### src/rtl/pc_seq_pkg.sv
// Shared encodings for the program-counter sequencer and its return-address stack.
package pc_seq_pkg;

  typedef enum logic [1:0] {
    CMD_SEQ  = 2'd0,
    CMD_JUMP = 2'd1,
    CMD_CALL = 2'd2,
    CMD_RET  = 2'd3
  } cmd_e;

  typedef enum logic [1:0] {
    ERR_NONE      = 2'd0,
    ERR_MISALIGN  = 2'd1,
    ERR_RAS_UNDER = 2'd2
  } err_e;

  typedef enum logic [0:0] {
    StRun  = 1'b0,
    StHalt = 1'b1
  } state_e;

endpackage

### src/rtl/ras_stack.sv
// Circular return-address stack: a full push overwrites the oldest entry and
// raises a one-cycle overflow pulse instead of failing.
module ras_stack #(
  parameter int unsigned Width = 64,
  parameter int unsigned Depth = 8
) (
  input  logic             clk,
  input  logic             reset,
  input  logic             push,
  input  logic             pop,
  input  logic [Width-1:0] push_data,
  output logic [Width-1:0] pop_data,
  output logic             empty,
  output logic             full,
  output logic             overflow
);

  localparam int unsigned PtrW = $clog2(Depth);
  localparam int unsigned CntW = $clog2(Depth + 1);

  logic [Width-1:0] mem_q [Depth];
  logic [PtrW-1:0]  ptr_q, ptr_d;
  logic [CntW-1:0]  cnt_q, cnt_d;
  logic             ovf_q, ovf_d;

  assign empty    = (cnt_q == '0);
  assign full     = (cnt_q == CntW'(Depth));
  assign overflow = ovf_q;
  // Top of stack sits one below the write pointer; modulo wrap is free.
  assign pop_data = mem_q[ptr_q - PtrW'(1)];

  always_comb begin
    ptr_d = ptr_q;
    cnt_d = cnt_q;
    ovf_d = 1'b0;
    if (push) begin
      ptr_d = ptr_q + PtrW'(1);
      if (full) begin
        ovf_d = 1'b1;
      end else begin
        cnt_d = cnt_q + CntW'(1);
      end
    end else if (pop && !empty) begin
      ptr_d = ptr_q - PtrW'(1);
      cnt_d = cnt_q - CntW'(1);
    end
  end

  always_ff @(posedge clk) begin
    if (!reset) begin
      ptr_q <= '0;
      cnt_q <= '0;
      ovf_q <= 1'b0;
    end else begin
      ptr_q <= ptr_d;
      cnt_q <= cnt_d;
      ovf_q <= ovf_d;
    end
  end

  // Entry contents need no reset.
  always_ff @(posedge clk) begin
    if (reset && push) begin
      mem_q[ptr_q] <= push_data;
    end
  end

endmodule

### src/rtl/pc_sequencer.sv
// Fetch program counter with sequential/jump/call/return sequencing, stall,
// a return-address stack, and a halt-on-error state left only by reset.
module pc_sequencer
  import pc_seq_pkg::*;
#(
  parameter int unsigned       ADDR_W      = 64,
  parameter logic [ADDR_W-1:0] RESET_VEC   = '0,
  parameter int unsigned       INSTR_BYTES = 4,
  parameter int unsigned       RAS_DEPTH   = 8
) (
  input  logic              clk,
  input  logic              reset,
  input  logic              stall,
  input  logic [1:0]        cmd,
  input  logic [ADDR_W-1:0] target,
  output logic [ADDR_W-1:0] pc_out,
  output logic [ADDR_W-1:0] pc_plus,
  output logic              ras_empty,
  output logic              ras_full,
  output logic              ras_overflow,
  output logic              halted,
  output logic [1:0]        err_code
);

  localparam int unsigned AlignW = $clog2(INSTR_BYTES);

  logic [ADDR_W-1:0] pc_q, pc_d;
  state_e            state_q, state_d;
  err_e              err_q, err_d;
  logic              misaligned;
  logic              ras_push, ras_pop;
  logic [ADDR_W-1:0] ras_pop_data;

  assign pc_plus  = pc_q + ADDR_W'(INSTR_BYTES);
  assign pc_out   = pc_q;
  assign halted   = (state_q == StHalt);
  assign err_code = err_q;

  generate
    if (AlignW == 0) begin : g_no_align
      assign misaligned = 1'b0;
    end else begin : g_align
      assign misaligned = |target[AlignW-1:0];
    end
  endgenerate

  always_comb begin
    pc_d     = pc_q;
    state_d  = state_q;
    err_d    = err_q;
    ras_push = 1'b0;
    ras_pop  = 1'b0;
    if (state_q == StRun && !stall) begin
      unique case (cmd_e'(cmd))
        CMD_SEQ: begin
          pc_d = pc_plus;
        end
        CMD_JUMP: begin
          if (misaligned) begin
            err_d   = ERR_MISALIGN;
            state_d = StHalt;
          end else begin
            pc_d = target;
          end
        end
        CMD_CALL: begin
          if (misaligned) begin
            err_d   = ERR_MISALIGN;
            state_d = StHalt;
          end else begin
            ras_push = 1'b1;
            pc_d     = target;
          end
        end
        CMD_RET: begin
          if (ras_empty) begin
            err_d   = ERR_RAS_UNDER;
            state_d = StHalt;
          end else begin
            ras_pop = 1'b1;
            pc_d    = ras_pop_data;
          end
        end
        default: ;
      endcase
    end
  end

  always_ff @(posedge clk) begin
    if (!reset) begin
      pc_q    <= RESET_VEC;
      state_q <= StRun;
      err_q   <= ERR_NONE;
    end else begin
      pc_q    <= pc_d;
      state_q <= state_d;
      err_q   <= err_d;
    end
  end

  ras_stack #(
    .Width(ADDR_W),
    .Depth(RAS_DEPTH)
  ) u_ras (
    .clk      (clk),
    .reset    (reset),
    .push     (ras_push),
    .pop      (ras_pop),
    .push_data(pc_plus),
    .pop_data (ras_pop_data),
    .empty    (ras_empty),
    .full     (ras_full),
    .overflow (ras_overflow)
  );

endmodule

### config.mk
export PLATFORM = asap7
export DESIGN_NAME = pc_sequencer
export DESIGN_NICKNAME = d
export VERILOG_FILES = /design/src/rtl/pc_seq_pkg.sv /design/src/rtl/ras_stack.sv /design/src/rtl/pc_sequencer.sv
export SDC_FILE = /design/constraint.sdc
export NUM_CORES = 1
export LEC_CHECK = 0
export BUFFER_PORTS_ARGS = -buffer_cell BUFx2_ASAP7_75t_R
export CORE_MARGIN = 2
export CORE_UTILIZATION = 35
export CORNER = WC
export CTS_BUF_LIST = BUFx8_ASAP7_75t_R
export CTS_CLUSTER_DIAMETER = 40
export DETAILED_ROUTE_END_ITERATION = 6
export PLACE_DENSITY = 0.56
export SLEW_MARGIN = 20
export SYNTH_ARGS = -nofsm -noshare
export SYNTH_HDL_FRONTEND = slang
export SYNTH_SLANG_ARGS = --single-unit
### constraint.sdc
# times in ps, capacitances in fF
create_clock -name clk -period 760 [get_ports clk]
set_input_delay 114 -clock clk [delete_from_list [all_inputs] [get_ports clk]]
set_output_delay 114 -clock clk [all_outputs]
set_load 5 [all_outputs]
Word-level counts from Yosys, hierarchy flattened

Memory sizes are Yosys's and may differ from the RTL's.
Cells that the tools add are included.

Reduce and logical (&&, ||, !) cells: 15
Mux-type cells: 23
Equality and inequality tests: 9
Bitwise gates (word level): 1
$add $sub $neg: 5

Operators by type and width:

| cell                  | count |
|---|---|
| $pmux 64 s3           | 1 |
| $mux 64               | 2 |
| $add 64x3->64 const B | 1 |
| $mux 4                | 3 |
| $mux 1                | 11 |
| $mux 3                | 2 |
| $ne 2x2->1 const B    | 3 |
| $add 4x1->4 const B   | 1 |
| $eq 2x2->1 const B    | 2 |
| $eq 4x4->1 const B    | 1 |
| $logic_not 4->1       | 1 |
| $mux 2                | 2 |
| $ne 2x1->1 const B    | 2 |
| $pmux 2 s2            | 1 |
| $reduce_and 2->1      | 2 |
| $reduce_and 4->1      | 1 |
| $reduce_bool 2->1     | 2 |
| $reduce_or 2->1       | 2 |
| $sub 4x1->4 const B   | 1 |
| $add 3x1->3 const B   | 1 |
| $logic_and 1x1->1     | 3 |
| $reduce_and 3->1      | 1 |
| $sub 3x1->3 const B   | 1 |
| $eq 2x1->1 const B    | 1 |
| other kinds (4)       | 5 |

Output and inout port bits: 134
Input bits: 69
Memories kept: 1
RAM bits: 512
Logic and storage cells: 60
Flip-flop bits (word level): 75

Memories:

| name        | depth | width | read ports | clocked after Yosys merged registers in | wr ports | RTL line        | source |
|---|---|---|---|---|---|---|---|
| u_ras.mem_q | 8     | 64    | 1          | 0                                       | 1        | ras_stack.sv:21 | `logic [Width-1:0] mem_q [Depth];` |

Depth between registers and ports, before layout

Gate-level depths: netlist of run 1.

Depth in word-level cells: 7
Mapped depth: 11
Mapped depth without buffers: 9

Cells and area by module

Synthesis of run 1 repeated with hierarchy kept, for this count alone.

Cell total of the unflattened synthesis: 3564
Area, all modules: 446.323 um2

Modules (own cells, without submodules):

| module       | sequential area each (um2) | area an instance (um2) | cells an instance | times used |
|---|---|---|---|---|
| ras_stack    | 151.632                    | 351.874                | 2714              | 1 |
| pc_sequencer | 19.537                     | 94.449                 | 850               | 1 |

Worst setup path after synthesis of run 1

No wires, ideal clock.

Path kind: reg-to-output
Start point: register pc_q[2] (netlist: pc_out[2])
End point: output pc_plus[42]
Arrival: 565.1 ps
Cell stages (with the launch flop): 8
Required time: 646.0 ps
Slack: 80.9 ps
Buffers on the path: 2
Cells stage by stage: DFFHQNx1 OR4x1 BUFx3 OR4x1 BUFx3 OR2x2 OR5x1 AOI21x1

Longest elaborated chain between the ends: 1

RTL lines:

| what                   | RTL line           | source |
|---|---|---|
| from (decl)            | pc_sequencer.sv:27 | `logic [ADDR_W-1:0] pc_q, pc_d;` |
| from (signal assigned) | pc_sequencer.sv:95 | `pc_q <= pc_d;` |
| $add 64x3->64          | pc_sequencer.sv:34 | `assign pc_plus = pc_q + ADDR_W'(INSTR_BYTES);` |
| to (decl)              | pc_sequencer.sv:17 | `output logic [ADDR_W-1:0] pc_plus,` |

Every way passes these cells.

Worst setup path after layout of run 1

Start point: register pc_q[9] (netlist: pc_out[9])
End point: output pc_plus[63]

The elaborated chain is that of the path after synthesis.

==> results of run 1 <==
-- tightest hold or removal path: stages --
cell    delay [ps]
BUFx2           23
AO21x1          29
OA21x2          35
-- how the worst min path moves through the flow --
stage / start / endpoint / slack, ps / cells after the start
after global routing: target[33] / pc_out[33]$_SDFFE_PN0P_ / 36 / 3
after CTS: target[33] / pc_out[33]$_SDFFE_PN0P_ / 39 / 3
after global placement: u_ras.mem_q[6][3]$_DFFE_PP_ / u_ras.mem_q[6][3]$_DFFE_PP_ / 96 / 2
after detailed placement: u_ras.mem_q[4][3]$_DFFE_PP_ / u_ras.mem_q[4][3]$_DFFE_PP_ / 96 / 2
final: target[33] / pc_out[33]$_SDFFE_PN0P_ / 49 / 3
after floorplan: u_ras.mem_q[4][2]$_DFFE_PP_ / u_ras.mem_q[4][2]$_DFFE_PP_ / 94 / 2
-- through the flow --
step / util / hold WS, ps
after floorplan: - / 93.6
after global placement: 0.366 / 95.8
after detailed placement: 0.366 / 95.6
after CTS: 0.385 / 39.4
after global routing: 0.388 / 36.1
final: 0.388 / 49.1
-- area by class of cell --
cell class,instances,area (sq um),area share
sequential,587,171,0.380
multi-input combinational,2144,212,0.470
clock buffer,83,14.5,0.0323
inverter,167,7.38,0.0164
timing repair buffer,408,34.2,0.0760
clock inverter,38,2.04,0.00453
tap,316,9.21,0.0205
-- per-layer routing --
metal  vias to the layer above  wire, um  track usage
M2                       17700      5270        0.245
M3                        1995      5710        0.189
M6                           0        10     0.000333
M5                           8       332       0.0194
M1                       11400         -            -
M7                           -         0            0
M4                         280      1360       0.0302
-- cell usage in the layout (no fill, tap or decap), types with 19 or more instances in the layout --
cell,Yosys,layout
OA211x2,104,104
OR4x1,54,53
AO21x1,623,623
OA21x2,133,133
OR2x2,25,25
NAND2x1,129,129
BUFx3,3,49
BUFx2,279,301
AND3x1,31,31
NOR2x1,501,497
AND2x2,156,147
AOI21x1,48,48
AO221x1,42,42
OA222x2,63,63
INVx1,167,194
DFFHQNx1,587,584
BUFx8,0,83
OR3x1,82,78
OA22x2,19,19
XNOR2x2,25,25
BUFx6f,1,41
-- state kept, by name, summed over array words and instances, names as in the netlist --
signal / cells
pc_out: 64
err_code: 2
u_ras.ptr_q: 3
u_ras.overflow: 1
halted: 1
u_ras.cnt_q: 4
u_ras.mem_q: 512
-- report_power, final --
group | total (W) | internal (W) | switching [W] | leakage, nW
Combinational | 0.000346 | 0.000152 | 0.000190 | 3870
Sequential | 0.000837 | 0.000800 | 0.0000351 | 1900
Clock | 0.000561 | 0.000298 | 0.000262 | 297
Total | 0.00174 | 0.00125 | 0.000487 | 6060
-- cell usage after synthesis (31+ instances only) --
cell and count:
OA21x2 133, AND2x2 156, OA222x2 63, AO21x1 623
AND3x1 31, INVx1 167, BUFx2 279, AOI21x1 48
OA211x2 104, NAND2x1 129, DFFHQNx1 587, NOR2x1 501
AO221x1 42, OR3x1 82, OR4x1 54
-- timing repair --
item | in CTS | in global routing
gates cloned | 0 | 0
gates resized for setup | 55 | 43
setup buffers | 57 | 24
hold buffers | 0 | 0
setup endpoints to repair | 37 | 36
pin swaps | 31 | 37
-- logic make-up (layout without fill, tap and decap cells) --
logic type	after synthesis	in the layout	share of synthesized area
compound gates	1102	1102	0.281
xor+xnor	28	28	0.0110
fa+ha+maj	1	1	0.000498
buf+inv	450	696	0.0685
flops	587	587	0.418
simple gates	1013	1013	0.221
==> flow_summary.ini, run 1 <==
[setup_path]
rrSetupSlack_ps = 94
worstSetupStartpointType = register
worst-path-buf-inv = 1
path_cells = OR5x1 -> OR4x1 -> OR5x1 -> OR4x1 -> XNOR2x2 -> BUFx6f
cp_slowest_cell = OR5x1
worst_r2r_endpoint = u_ras.mem_q[7][11]$_DFFE_PP_
crit_start = pc_out[9]$_SDFFE_PN0P_
crit_cells = 6
cp-endpoint = pc_plus[63]
crit_family = simple AND/OR/NAND/NOR gates
r2r_cells = 6
worstSetupPathType = register to output pin
cp-end-kind = output pin
crit_arrival_ps = 656
cpPeakStageDelay_ps = 88
path_max_fanout = 3
worst_ep_required_time_ps = 646
worst_r2r_startpoint = u_ras.ptr_q[2]$_SDFFE_PN0P_

[outcome]
status = finished, violations left
violations = negative setup slack

[global_route]
overflow = 0
grt_pass1_vias = 26200
grt_max_degree = 59
grt.total_usage = 0.0992
grt_pass1_wl_um = 17700

[synth]
synth_top_cell_by_area = DFFHQNx1
synth_top_area_frac = 0.418
yosysWarnings = 1
synth_area_per_cell_sq_um = 0.129
syn_inst = 3181
synth_seq_cells = 587
synthTopCellsByArea = DFFHQNx1, AO21x1, NOR2x1
syn-num-nets = 3251
synth_cell_type_count = 36
async_flop_share = 0
ys.flop_type = DFFHQNx1
syn_area_sq_um = 410
seq_area_frac_synth = 0.418

[sta]
hold_viol = 0
finalWorstSetupSlack_ps = -9.62
maxSlewHeadroom = 0.272
timing.setup.tns_ps = -18.7
setup_viol = 3
timing.fmax_ghz = 1.30
clock_skew_ps = 10.8
report.final.slew_viol_count = 0
tightest_slew_ps = 233
rsz0062_at_grt = yes
timing.final.crit_share = 1.01
period_needed_ps = 770

[power]
power_leakage_nw = 6060
finalPower_w = 0.00174
ir_worst_vdd_uv = 1160
powerDensity_nw_per_um2 = 3870

[detailed_routing]
ant_nets = 0
drtPass1Iterations = 5
first_iter_violations = 892
via_count = 31400
wirelength_um = 12700
drc = 0
viasPerCell = 8.38
wire_per_inst_um = 3.39

[clock_tree]
max-clock-path-buffers = 3
cts_tree = built
cts_buffers = 75
clk_latency_ps = 133
root_buffer = BUFx8
cts_max_level = 3
path_clk_slew_ps = 23
clock_sinks = 587

[die]
initial_core_util = 0.353
num_io_pins = 203
rows = 126
die-area_sq_um = 1460
die_h_um = 38.2
core_sq_um = 1160
die_x_um = 38.2

[run]
drv_cap = 0

[place]
gp_congestion = 0.592
port_buffers = 202
postPlaceCellArea_sq_um = 425
placedCellCount = 3541
hpwl_um = 8750
pre_cts_ws_ps = 59.3

[layout]
fin_area_sq_um = 450
layout.nets = 3453
fillers = 5735
layout.cells.non_filler = 3743
num_antenna_cells = 0
drive_above_1_share = 0.306
area_growth_pct = 9.89

[worst_hold_path]
holdCritPathClass = input port to register
(Power assumes the default switching activity.)
==> run 2: changes to the inputs <==
- CORE_MARGIN: 2 -> not set
==> run 2 against run 1 <==
- the flow now finishes without violations
- combinational power decreased by 3%
- final area decreased by 0.37%
- routed wire length decreased by 3.6%
- clock skew decreased by 0.61 ps
- critical endpoint is now pc_plus[42]
- largest power group unchanged
==> flow_summary.ini, run 2 (synthesis gave the netlist of run 1 again) <==
[outcome]
status = complete, no violations

[layout]
drive_above_1_share = 0.303
layout.nets = 3425
top_register = u_ras.mem_q
layout.cells.non_filler = 3725
area_growth_pct = 9.49
layout_commonest_cell = AO21x1
layout_common_cells = AO21x1, DFFHQNx1, NOR2x1
num_antenna_cells = 0
largest_reg_flops = 512
fin_area_sq_um = 448

[clock_tree]
clock_sinks = 587
cts_max_level = 3
max-clock-path-buffers = 3
ctsHoldBuffers = 0
root_buffer = BUFx8
cts_buffers = 75
path_clk_slew_ps = 23
clk_latency_ps = 134
cts_tree = built

[power]
ir_worst_vdd_uv = 1580
switching_power_w = 0.000485
comb_power_share = 0.189
p_int_w = 0.00128
p_clk_frac = 0.336
seq_power_share = 0.474
power_leakage_nw = 6010
powerDensity_nw_per_um2 = 3940
switching_share = 0.274

[sta]
timing.setup.tns_ps = 0
timing.final.crit_share = 0.993
clock_skew_ps = 10.2
setup_viol = 0
tightest_slew_ps = 253
maxSlewHeadroom = 0.210
report.final.slew_viol_count = 0
hold_viol = 0
rsz0062_at_grt = yes
timing.fmax_ghz = 1.32
period_needed_ps = 755

[place]
postPlaceCellArea_sq_um = 423
port_buffers = 202
gp_congestion = 0.634
hpwl_um = 8280
placedCellCount = 3522

[global_route]
overflow = 0
grt_max_degree = 75
grt_pass1_wl_um = 17100
grt_pass1_vias = 26000
grt.total_usage = 0.108

[detailed_routing]
wirelength_um = 12200
first_iter_violations = 833
wire_per_inst_um = 3.28
via_count = 30700
drc = 0
ant_nets = 0
viasPerCell = 8.24
drtPass1Iterations = 4

[die]
num_io_pins = 203
rows = 126
die_x_um = 36.2
die-area_sq_um = 1310
core_sq_um = 1160
die_h_um = 36.2
initial_core_util = 0.352

[setup_path]
worstSetupPathType = register to output pin
path_max_fanout = 5
crit_arrival_ps = 641
worst_ep_required_time_ps = 646
worstSetupStartpointType = register
cp-end-kind = output pin

[worst_hold_path]
holdCritPathClass = input port to register

[run]
drv_cap = 0
run 2: layout make-up:
type	instances	area [sq um]
Clock buffer	92	16.1
Tap cell	316	9.21
Inverter	167	7.38
Fill cell	5825	714
Clock inverter	39	1.98
Multi-Input combinational cell	2144	211
Timing Repair Buffer	380	31.3
Sequential cell	587	171
run 2: stage by stage:
step / util / worst slack (ps) / hold slack (ps) / total power, W
finish: 0.386 / 4.97 / 50.5 / 0.00177
global route: 0.386 / -15.1 / 40.7 / 0.00182
CTS: 0.383 / -10.1 / 40.8 / 0.00177
detailed placement: 0.364 / 50.4 / 94.9 / 0.00118
global placement: 0.364 / 51.4 / 95.3 / 0.00118
floorplan: - / 80.9 / 93.6 / 0.00111
run 2: repair_timing:
action,4_1_cts,5_1_grt
setup endpoints to repair,34,26
pin swaps,30,33
resized for setup,40,27
setup buffers,49,21
run 2: metal layers:
| metal | track usage | vias up | wire (um) |
|---|---|---|---|
| M1 | - | 11400 | - |
| M2 | 0.262 | 17300 | 4970 |
| M3 | 0.210 | 1813 | 5620 |
| M4 | 0.0330 | 278 | 1330 |
| M5 | 0.0193 | 2 | 300 |
| M6 | 0 | 0 | 1 |
| M7 | 0 | - | 0 |
run 2: final timing paths:
check	slack (ps)	endpoint	startpoint	depth (start not counted)
max	5	pc_plus[42]	pc_out[25]$_SDFFE_PN0P_	7
min	50	pc_out[53]$_SDFFE_PN0P_	target[53]	4
max reg2reg	111	pc_out[40]$_SDFFE_PN0P_	u_ras.ptr_q[0]$_SDFFE_PN0P_	7
min reg2reg	97	u_ras.mem_q[4][3]$_DFFE_PP_	u_ras.mem_q[4][3]$_DFFE_PP_	2
run 2: power groups by stage:
stage / sequential [W] / combinational, W / clock [W]
2_1_floorplan: 0.000858 / 0.000251 / 0
3_3_place_gp: 0.000863 / 0.000320 / 0
3_5_place_dp: 0.000863 / 0.000320 / 0
4_1_cts: 0.000839 / 0.000331 / 0.000599
5_1_grt: 0.000841 / 0.000349 / 0.000626
6_report: 0.000839 / 0.000335 / 0.000595
run 2: worst max-delay path, cell delays in order (launching register included):
cell and delay, ps:
DFFHQNx1 84, BUFx3 37, OR4x1 68, OR4x1 85
OR2x2 52, OR5x1 92, AOI21x1 38, BUFx3 47
